===== src/rtl/sub_exerciser.sv =====
// sub_exerciser: drives fixed and LFSR vectors into an attached
// subtractor and checks each result LAT+1 edges later.
module sub_exerciser #(
    parameter int          WIDTH   = 12,
    parameter int          LAT     = 1,
    parameter int          NUM_VEC = 16,
    parameter logic [11:0] SEED    = 12'hACE
) (
    input  logic             clk,
    input  logic             rst_n,
    input  logic             start,
    output logic [WIDTH-1:0] n1,
    output logic [WIDTH-1:0] n2,
    input  logic [WIDTH:0]   subtract,
    output logic             busy,
    output logic             done,
    output logic             pass,
    output logic [7:0]       err_count,
    output logic [7:0]       first_err_idx
);

    typedef enum logic [1:0] {
        IDLE,
        DRIVE,
        DRAIN,
        DONE
    } state_t;

    typedef struct packed {
        logic           v;
        logic [7:0]     k;
        logic [WIDTH:0] e;
    } ent_t;

    state_t           state;
    state_t           state_nxt;
    logic [7:0]       idx;
    logic [7:0]       nidx;
    logic [11:0]      lfsr;
    logic [11:0]      lfsr_rev;
    logic [WIDTH-1:0] vn1;
    logic [WIDTH-1:0] vn2;
    logic             run_go;
    logic             load;
    logic             chk_bad;
    ent_t             ent_in;
    ent_t             pipe [LAT+1];

    assign run_go  = ((state == IDLE) || (state == DONE)) && start;
    assign load    = (state_nxt == DRIVE);
    assign nidx    = (state == DRIVE) ? idx + 8'd1 : 8'd0;
    assign chk_bad = pipe[LAT].v && (subtract != pipe[LAT].e);

    // State register
    always_ff @(posedge clk or negedge rst_n) begin
        if (!rst_n) state <= IDLE;
        else        state <= state_nxt;
    end

    // Next-state: start only honoured when not busy
    always_comb begin
        state_nxt = state;
        unique case (state)
            IDLE:  if (start) state_nxt = DRIVE;
            DONE:  if (start) state_nxt = DRIVE;
            DRIVE: if (idx == 8'(NUM_VEC - 1)) state_nxt = DRAIN;
            DRAIN: if (idx == 8'(LAT)) state_nxt = DONE;
        endcase
    end

    // Status outputs decoded from state
    always_comb begin
        busy = (state == DRIVE) || (state == DRAIN);
        done = (state == DONE);
        pass = (state == DONE) && (err_count == 8'd0);
    end

    // Bit-reversed LFSR feeds the subtrahend
    always_comb begin
        lfsr_rev = '0;
        for (int i = 0; i < 12; i++) lfsr_rev[i] = lfsr[11-i];
    end

    // Vector about to be driven: fixed corner cases, then LFSR
    always_comb begin
        vn1 = '0;
        vn2 = '0;
        unique case (nidx)
            8'd0: begin vn1 = '0;            vn2 = '0;            end
            8'd1: begin vn1 = WIDTH'(10);    vn2 = WIDTH'(5);     end
            8'd2: begin vn1 = WIDTH'(60);    vn2 = WIDTH'(50);    end
            8'd3: begin vn1 = '0;            vn2 = WIDTH'(4095);  end
            8'd4: begin vn1 = WIDTH'(4095);  vn2 = '0;            end
            default: begin vn1 = WIDTH'(lfsr); vn2 = WIDTH'(lfsr_rev); end
        endcase
        ent_in.v = load;
        ent_in.k = nidx;
        ent_in.e = {1'b0, vn1} - {1'b0, vn2};
    end

    // Operand registers, vector index / drain counter and LFSR
    always_ff @(posedge clk or negedge rst_n) begin
        if (!rst_n) begin
            n1   <= '0;
            n2   <= '0;
            idx  <= 8'd0;
            lfsr <= SEED;
        end else begin
            n1 <= load ? vn1 : '0;
            n2 <= load ? vn2 : '0;
            if (load)                idx <= nidx;
            else if (state == DRAIN) idx <= idx + 8'd1;
            else                     idx <= 8'd0;
            if (run_go)
                lfsr <= SEED;
            else if (load && (nidx >= 8'd5))
                lfsr <= {lfsr[10:0], lfsr[11] ^ lfsr[5] ^ lfsr[3] ^ lfsr[0]};
        end
    end

    // Expected-value pipeline, valid tag gates every comparison
    always_ff @(posedge clk or negedge rst_n) begin
        if (!rst_n) begin
            for (int i = 0; i <= LAT; i++) pipe[i] <= '0;
        end else begin
            pipe[0] <= ent_in;
            for (int i = 1; i <= LAT; i++) pipe[i] <= pipe[i-1];
        end
    end

    // Error counter (saturating) and first failing index
    always_ff @(posedge clk or negedge rst_n) begin
        if (!rst_n) begin
            err_count     <= 8'd0;
            first_err_idx <= 8'hFF;
        end else if (run_go) begin
            err_count     <= 8'd0;
            first_err_idx <= 8'hFF;
        end else if (chk_bad) begin
            if (err_count != 8'hFF) err_count <= err_count + 8'd1;
            if (err_count == 8'd0)  first_err_idx <= pipe[LAT].k;
        end
    end

endmodule

===== config.mk =====
export PLATFORM = asap7
export DESIGN_NAME = sub_exerciser
export DESIGN_NICKNAME = d
export VERILOG_FILES = /design/src/rtl/sub_exerciser.sv
export SDC_FILE = /design/constraint.sdc
export NUM_CORES = 1
export LEC_CHECK = 0
export BUFFER_PORTS_ARGS = -buffer_cell BUFx2_ASAP7_75t_R
export CAP_MARGIN = 20
export CORE_ASPECT_RATIO = 0.9
export CORE_MARGIN = 2
export CORE_UTILIZATION = 50
export CORNER = BC
export CTS_BUF_LIST = BUFx4_ASAP7_75t_R
export DETAILED_ROUTE_END_ITERATION = 12
export PLACE_DENSITY = 0.83
export SYNTH_ARGS = -nofsm -noshare
export SYNTH_HDL_FRONTEND = slang
export SYNTH_SLANG_ARGS = --single-unit

===== constraint.sdc =====
# times in ps, capacitances in fF
create_clock -name clk -period 420 [get_ports clk]
set_clock_uncertainty 15 [all_clocks]
set_input_delay 0 -clock clk [delete_from_list [all_inputs] [get_ports clk]]
set_output_delay 0 -clock clk [all_outputs]
set_load 1 [all_outputs]

# Word-level counts from Yosys, hierarchy flattened
# Cells that the tools add are included.
# totals
ff_bits	106
output_inout_bits	43
# classes
n_addsub	3
n_lt_le_gt_ge	1
n_eq_ne	12
mux	19
bitwise_logic	3
n_reduce_logical	18
# op_table
cell	count
$pmux 12 s4	2
$mux 8	9
$mux 12	4
$add 8x1->8 const B	2
$eq 8x1->1 const B	2
$eq 8x2->1 const B	2
$logic_not 8->1	2
$ne 13x13->1	1
$sub 12x12->13	1
$eq 8x3->1 const B	1
$eq 8x4->1 const B	1
$ge 8x3->1 const B	1
$ne 8x8->1 const B	1
$reduce_bool 2->1	4
$mux 2	3
$pmux 2 s3	1
$reduce_or 2->1	3
$eq 2x1->1 const B	2
$eq 2x2->1 const B	2
$logic_and 1x1->1	4
$reduce_and 2->1	2
$xor 1x1->1	3
$logic_not 2->1	1
$logic_or 1x1->1	2

# Longest topological paths before layout
# Gate-level depths: netlist of run 1.
# logic_depth
ltp_word	7
depth_mapped	14

# Least setup slack after synthesis of run 1
# Ideal clock, no wire load.
# synth_timing
path_kind	reg-to-reg
start	register idx[0]
end	register pipe[34] in the netlist's numbering
setup_time_ps	14.7
arrival_ps	312.0
required_time_ps	390.3
path_slack_ps	78.3
stages_incl_launch_ff	15
path_buffers	3
period_less_slack_ps	341.7
path_cell_list	DFFASRHQNx1 -> BUFx6f -> OR4x1 -> BUFx6f -> AND3x1 -> AO32x1 -> BUFx6f -> AO21x1 -> OR2x2 -> FAx1 -> MAJx2 -> MAJx2 -> OA21x2 -> OA211x2 -> MAJx2
# synth_lines
element	line_no	text
start: declaration	37	logic [7:0] idx;
start signal: assignment	111	if (load) idx <= nidx;
start signal: assignment	112	else if (state == DRAIN) idx <= idx + 8'd1;
end: declaration	47	ent_t pipe [LAT+1];

==> flow_summary_export.csv, run 1 <==
group,metric,value,unit
timing,worstMarginPinSlew,170.3,ps
floorplan,die_w,17.07,um
logic_synthesis,synth_top_area_cell,"DFFASRHQNx1",
timing,max_freq,2586,MHz
layout,fill_cells,694,
routing,drc,0,
floorplan,die_area,269.1,sq um
timing,min_period,386.8,ps
global_route,grt_max_degree,57,
routing,viasPerCell,6.537,
logic_synthesis,synth_common_cells,"DFFASRHQNx1, INVx1, AND3x1, AO21x1, NAND2x1",
setup_path,critPathKind,"flip-flop to flip-flop",
floorplan,rows,42,
logic_synthesis,syn_inst,505,
routing,ant_nets,0,
timing,setup-violations-final,0,
place,gp_congestion,0.6046,
cts,cts_buffers,9,
setup_path,cp_max_fo,22,
cts,h-tree-depth,3,
cts,cts_setup_buffers,0,
global_route,grt.overflow.total,0,
logic_synthesis,yosysWarnings,1,
logic_synthesis,yosysMostFrequentCell,"DFFASRHQNx1",
timing,whs,1.044,ps
layout,drive_gt1_share,26.62,%
timing,hold_viol,0,
floorplan,die_h,15.76,um
routing,drtPass1Iterations,4,
timing,grt_setup_unrepaired,"no",
floorplan,io-pin-count,59,
floorplan,coreArea,147.6,sq um
global_route,grt_pass1_wl,2.254,mm
cts,clkLatencyLatePin,50,ps
cts,cts-root-buf,"BUFx4",
setup_path,worst-path-buf-inv,1,
setup_path,crit_required,442,ps
logic_synthesis,synth-main-ff-cell,"DFFASRHQNx1",
setup_path,crit_family,"compound AO/OA/AOI/OAI gates",
worst_hold_path,hold_class,"input pin to async pin",
cts,cts_hold_buf,10,
layout,synthToLayoutAreaGrowth,16.14,%
logic_synthesis,yosysSeqAreaShare,52.27,%
logic_synthesis,ys_types,35,
routing,wl_per_cell,1.831,um
logic_synthesis,synth_area_leaders,"DFFASRHQNx1, AND3x1, INVx1",
layout,antennaDiodeCount,0,
logic_synthesis,synth.avg_cell_area,0.1522,sq um
setup_path,critical_path.slowest_cell,"DFFASRHQNx1",
cts,clock_sinks,106,
layout,nNetsFinal,693,
cts,cts_tree,"built",
floorplan,start_util,52.09,%
logic_synthesis,syn_area,76.88,sq um
timing,period_share,92.08,%
global_route,grt_pass1_vias,4540,
global_route,grt.total_usage,6.459,%
setup_path,endpoint_kind,"flip-flop",
routing,wl_m3,708,um
cts,cts_buffer_depth,2,
timing,tns,0,ps
cts,path_clk_slew,21,ps
setup_path,arrival,408,ps
cts,ctsResizeCount,0,
routing,dr_wl_m4,167,um
routing,m2_length,480,um
routing,drt_wl_total,1.399,mm
place,place_hpwl,1.064,mm
setup_path,cp-start-kind,"flip-flop",
status,status,"completed",
logic_synthesis,synth_top_area_share,52.27,%
timing,slew_violations,0,
routing,num_vias,4994,
timing,max_slew_margin,46.78,%
logic_synthesis,ys_ff_latch,106,
place,io_buffer_count,58,
setup_path,cpPeakStageDelay,57,ps
routing,drt_iter0_markers,195,
logic_synthesis,synthArstFlopShare,100.0,%
setup_path,path_cells,"OR4x1, OR2x2, AO32x1, BUFx3, AO21x1, OAI21x1, AO221x1, AND2x4, AO21x1, AO221x1, XNOR2x1",
flow_run,cap_violations,0,
[worst paths after layout]
| path | startpoint | to | slack, ps | cells past startpoint |
|---|---|---|---|---|
| worst max-delay path | idx[2] | pipe[33] | 33 | 11 |
| worst min-delay path | rst_n | pipe[24] | 1 | 6 |
| worst max register to register | idx[2] | pipe[33] | 33 | 11 |
| worst min register to register | pipe[39] | pipe[17] | 13 | 1 |
| max in group asynchronous | rst_n | first_err_idx[5] | 315 | 6 |
| min in group clk | start | err_count[6] | 5 | 7 |
[area by class of cell]
type	count	area, sq um	share of cell area (%)
Clock inverter	5	0.6707	0.7511
Multi-Input combinational cell	292	31.07	34.80
Timing Repair Buffer	72	5.365	6.009
Tap cell	84	2.449	2.743
Tie cell	106	4.636	5.193
Inverter	89	3.893	4.360
Sequential cell	106	40.18	45.00
Clock buffer	10	1.021	1.143
[layout by cell type (no fill, tap or decap), types with 3 or more instances in the layout]
cell,n
BUFx3,3
AND2x2,24
OA211x2,6
AOI21x1,18
TIEHIx1,106
OR4x1,7
NAND2x1,25
AO32x1,4
OA21x2,9
OR3x1,9
DFFASRHQNx1,106
XNOR2x2,13
NOR2x1,23
AND5x1,3
INVx1,89
XOR2x2,22
AND3x1,45
AND4x1,7
AO21x1,39
BUFx2,68
BUFx4,10
AO22x1,3
MAJx2,7
OR2x2,8
OAI21x1,7
[worst reg2reg max path, delay by kind of cell, from the launching register on]
| family | cells | stage delay [ps] |
|---|---|---|
| buf+inv | 1 | 35 |
| simple gates | 3 | 102 |
| flops | 1 | 57 |
| compound gates | 6 | 150 |
| xor+xnor | 1 | 16 |
[cells by family after synthesis]
group                    after synthesis  share of synthesized area (%)
other                                  1                        0.05689
AO/OA/AOI/OAI                         94                          13.24
flip-flops                           106                          52.27
buffers and inverters                106                          7.263
adder cells (fa/ha/maj)                8                          1.460
AND/OR/NAND/NOR                      153                          17.96
XOR/XNOR                              37                          7.756
[stage by stage]
step	utilization, %	cell area (sq um)	setup slack (ps)	cells
5_1_grt	60.50	89.29	23.27	764
3_3_place_gp	58.86	86.87	45.61	739
3_5_place_dp	58.86	86.87	38.23	739
2_1_floorplan	-	81.47	78.33	610
4_1_cts	60.50	89.29	35.10	764
6_report	60.50	89.29	33.25	764
[state kept, by name (all words and copies together), names as in the netlist]
| signal | count |
|---|---|
| n2 | 12 |
| err_count | 8 |
| idx | 8 |
| pipe | 44 |
| first_err_idx | 8 |
| lfsr | 12 |
| state | 2 |
| n1 | 12 |
[metal layers]
metal	part of all wire (%)	global-route usage (%)	vias to the layer above
M1	-	-	1861
M2	34	14.67	2704
M3	51	12.88	378
M4	12	2.393	51
M5	3.1	1.615	0
M6	0	0	0
M7	0	0	-
Power of run 1 is left out: the tool's default activity adds up to more than one toggle a clock period on the data nets, which glitch-free logic cannot reach.
==> run 2: changes to the inputs <==
CORE_MARGIN = not set   (was 2)
==> run 2 against run 1 <==
Compared with the run above:
- first-iteration DRC count decreased by 16%
- worst setup slack improved by 0.14 ps
- highest routed layer unchanged
- largest cell class unchanged
- flip-flop and latch count unchanged
- fmax about the same
- core utilization decreased by 1.3 points
- final area about the same
==> flow_summary_export.csv, run 2 (synthesized netlist as in run 1, its figures left out) <==
group,metric,value,unit
setup_path,r2r_cells,11,
floorplan,die_h,13.76,um
layout,largest-register,"pipe",
global_route,grt_pass1_wl,2.231,mm
timing,max_freq,2587,MHz
layout,largest_reg_flops,44,
global_route,grt.total_usage,8.247,%
setup_path,critPathKind,"flip-flop to flip-flop",
timing,setup-violations-final,0,
cts,h-tree-depth,3,
cts,cts_tree,"built",
flow_run,cap_violations,0,
timing,worstMarginPinSlew,170.5,ps
cts,clkLatencyLatePin,51,ps
routing,ant_nets,0,
routing,wl_per_cell,1.741,um
place,place_hpwl,1.013,mm
cts,cts_buffers,9,
floorplan,io-pin-count,59,
routing,drt_iter0_markers,163,
layout,antennaDiodeCount,0,
place,io_buffer_count,58,
cts,cts-root-buf,"BUFx4",
layout,fill_cells,729,
setup_path,r2r_slack,33,ps
status,status,"completed",
global_route,grt_max_degree,60,
routing,wl_m3,671,um
floorplan,die_area,207.4,sq um
floorplan,die_w,15.07,um
timing,max_slew_margin,46.72,%
setup_path,cp_max_fo,19,
setup_path,reg2reg_from,"state[0]",
setup_path,endpoint_kind,"flip-flop",
worst_hold_path,hold_class,"input pin to async pin",
layout,final_cell_mix,"DFFASRHQNx1, TIEHIx1, INVx1",
routing,m2_length,445,um
routing,drc,0,
layout,nNetsFinal,693,
routing,num_vias,4972,
floorplan,rows,43,
cts,cts_buffer_depth,2,
setup_path,crit_required,441,ps
setup_path,arrival,408,ps
routing,viasPerCell,6.482,
timing,period_share,92.05,%
routing,dr_wl_m4,155,um
setup_path,cp-start-kind,"flip-flop",
global_route,grt.overflow.total,0,
layout,drive_gt1_share,26.73,%
floorplan,coreArea,151.1,sq um
timing,slew_violations,0,
timing,min_period,386.6,ps
routing,drt_wl_total,1.335,mm
place,gp_congestion,0.6475,
layout,synthToLayoutAreaGrowth,16.25,%
timing,grt_setup_unrepaired,"no",
floorplan,start_util,50.88,%
timing,tns,0,ps
global_route,grt_pass1_vias,4674,
cts,path_clk_slew,22,ps
routing,drtPass1Iterations,4,
timing,hold_viol,0,
cts,clock_sinks,106,
setup_path,reg2reg_to,"pipe[33]",
-- run 2: cell count changes in the layout (fill, tap and decap cells not counted) --
cell / delta
INVx4: -1
INVx2: +2
-- run 2: final cells by class --
type,count,area (sq um),share of cell area (%)
tie,106,4.636,5.188
clock buffer,10,1.021,1.142
inverter,89,3.893,4.356
sequential,106,40.18,44.96
tap,86,2.508,2.806
timing repair buffer,72,5.365,6.003
multi-input combinational,292,31.07,34.76
clock inverter,6,0.6998,0.7830
-- run 2: routing by layer --
layer	up-vias	GRT usage (%)	share of wire, %
M1	1862	-	-
M2	2663	18.22	33
M3	379	16.53	50
M4	68	2.340	12
M5	0	3.539	4.7
M6	0	0	0
M7	-	0	0
-- run 2: per-stage QoR --
stage                     worst slack, ps  utilization (%)  instance area [sq um]  hold WS [ps]  std cells
after CTS                           41.76            59.15                  89.38         1.241        767
after floorplan                     78.33                -                  81.47        -40.79        610
after detailed placement            46.39            57.53                  86.93         13.02        741
final                               33.39            59.15                  89.38         1.472        767
after global placement              54.54            57.53                  86.93         12.95        741
after global routing                25.66            59.15                  89.38         2.182        767
-- run 2: critical path, stage by stage, from the launching register on --
cell and delay, ps:
DFFASRHQNx1 63, INVx1 31, AND2x2 34, AO32x1 43, BUFx3 35, AOI21x1 21, OA22x2 22, AO221x1 22
AND2x4 16, AO21x1 19, AO221x1 28, XNOR2x1 17
-- run 2: how the worst max path moves through the flow --
stage / start / endpoint
global placement: idx[1] / pipe[33]
global route: state[0] / pipe[33]
finish: state[0] / pipe[33]
detailed placement: state[0] / pipe[33]
floorplan: idx[0] / pipe[34]
CTS: state[0] / pipe[33]
-- run 2: repair_timing --
item | in CTS | in global routing
resized for setup | 0 | 0
setup buffers | 0 | 0
hold endpoints to repair | 63 | 0
hold buffers | 10 | 0
Power of run 2 is left out for the same reason.
==> run 3: changes to the inputs <==
clock period = 370 ps   (was 420 ps; I/O delays follow)
==> run 3 against run 2 <==
Compared with the run above:
- the flow now finishes with violations (hold timing)
- global-route usage decreased by 0.13 points
- worst setup slack got worse by 19 ps
- register-to-register slack got worse by 19 ps
- first-iteration DRC count decreased by 13%
- final cell count increased by 1.0%
==> flow_summary_export.csv, run 3 (synthesized netlist as in run 1, its figures left out) <==
group,metric,value,unit
cts,path_clk_slew,22,ps
setup_path,worst-path-buf-inv,1,
floorplan,coreArea,151.1,sq um
routing,drt_iter0_markers,142,
routing,drt_wl_total,1.344,mm
flow_run,cap_violations,0,
timing,setup-violations-final,0,
layout,drive_gt1_share,27.58,%
timing,period_share,96.17,%
worst_hold_path,hold_class,"input pin to async pin",
place,place_hpwl,1.026,mm
routing,num_vias,4948,
status,status,"complete, but fails checks",
routing,viasPerCell,6.385,
global_route,grt.overflow.total,0,
floorplan,rows,43,
timing,hold_viol,9,
timing,worstMarginPinSlew,170.7,ps
setup_path,crit_required,391,ps
layout,nNetsFinal,701,
timing,max_freq,2810,MHz
setup_path,cp_max_fo,7,
global_route,grt_max_degree,57,
floorplan,die_w,15.07,um
routing,wl_per_cell,1.734,um
cts,cts_tree,"built",
setup_path,cpPeakStageDelay,56,ps
setup_path,cp_common_cell,"AO221x1",
setup_path,cp-start-kind,"flip-flop",
status,failed_checks,"hold timing",
cts,cts_buffer_depth,2,
routing,wl_m3,692,um
floorplan,die_area,207.4,sq um
place,post-place-ws,22.49,ps
floorplan,io-pin-count,59,
setup_path,path_cells,"AND4x1, NAND2x1, AO32x1, BUFx3, AOI21x1, AO211x2, AO221x1, AND2x4, AO21x1, AO221x1, XNOR2x1",
place,io_buffer_count,58,
setup_path,endpoint_kind,"flip-flop",
cts,clkLatencyLatePin,50,ps
setup_path,critical_path.slowest_cell,"DFFASRHQNx1",
layout,instances_no_fill,775,
setup_path,arrival,377,ps
layout,largest-register,"pipe",
floorplan,start_util,50.88,%
cts,ctsResizeCount,0,
setup_path,crit_family,"compound AO/OA/AOI/OAI gates",
layout,final_cell_mix,"DFFASRHQNx1, TIEHIx1, INVx1",
layout,largest_reg_flops,44,
global_route,grt_pass1_wl,2.193,mm
routing,drc,0,
floorplan,die_h,13.76,um
timing,max_slew_margin,46.67,%
global_route,grt_pass1_vias,4518,
timing,whs,-3.941,ps
global_route,grt.total_usage,8.116,%
routing,m2_length,459,um
routing,dr_wl_m4,140,um
setup_path,critPathKind,"flip-flop to flip-flop",
timing,fin_ws,14.17,ps
routing,ant_nets,0,
routing,drtPass1Iterations,4,
layout,synthToLayoutAreaGrowth,16.78,%
cts,clock_sinks,106,
cts,cts_buffers,9,
place,placed_cells,748,
cts,h-tree-depth,3,
layout,antennaDiodeCount,0,
timing,min_period,355.8,ps
timing,slew_violations,0,
timing,grt_setup_unrepaired,"no",
timing,tns,0,ps
cts,cts_hold_buf,11,
cts,cts_setup_buffers,0,
place,gp_congestion,0.6076,
layout,fill_cells,731,
cts,cts-root-buf,"BUFx4",
-- run 3: metrics by stage --
stage | instance area [sq um] | utilization [%]
final | 89.78 | 59.42
after CTS | 89.78 | 59.42
after global routing | 89.78 | 59.42
after global placement | 87.54 | 57.94
after floorplan | 81.47 | -
after detailed placement | 87.54 | 57.94
-- run 3: area by class of cell --
cell class | count | area (sq um) | share of cell area [%]
sequential | 106 | 40.18 | 44.75
multi-input combinational | 292 | 31.07 | 34.61
timing repair buffer | 80 | 6.051 | 6.739
tie | 106 | 4.636 | 5.164
inverter | 89 | 3.893 | 4.336
tap | 86 | 2.508 | 2.793
clock buffer | 10 | 1.021 | 1.137
clock inverter | 6 | 0.4228 | 0.4709
-- run 3: worst paths after layout --
kind                       cells after the start  slack (ps)  endpoint      from
hold reg to reg                                1          14  pipe[14]  pipe[36]
setup / recovery                              11          14  pipe[33]    idx[4]
min in group clk                               6           9  pipe[43]     start
setup reg to reg                              11          14  pipe[33]    idx[4]
max in group asynchronous                      6         288   lfsr[9]     rst_n
hold / removal                                 6          -4   pipe[3]     rst_n
-- run 3: worst register-to-register path, stage by stage, from the launching register on --
cell	delay, ps
DFFASRHQNx1	56
AND4x1	42
NAND2x1	18
AO32x1	35
BUFx3	23
AOI21x1	23
AO211x2	30
AO221x1	23
AND2x4	16
AO21x1	19
AO221x1	27
XNOR2x1	16
-- run 3: layer usage --
layer | track usage (%) | up-vias | part of all wire [%]
M1 | - | 1879 | -
M2 | 18.26 | 2685 | 34
M3 | 16.35 | 328 | 51
M4 | 2.359 | 54 | 10
M5 | 2.969 | 2 | 3.8
M6 | 0 | 0 | 0
M7 | 0 | - | 0
Power of run 3 is left out for the same reason.
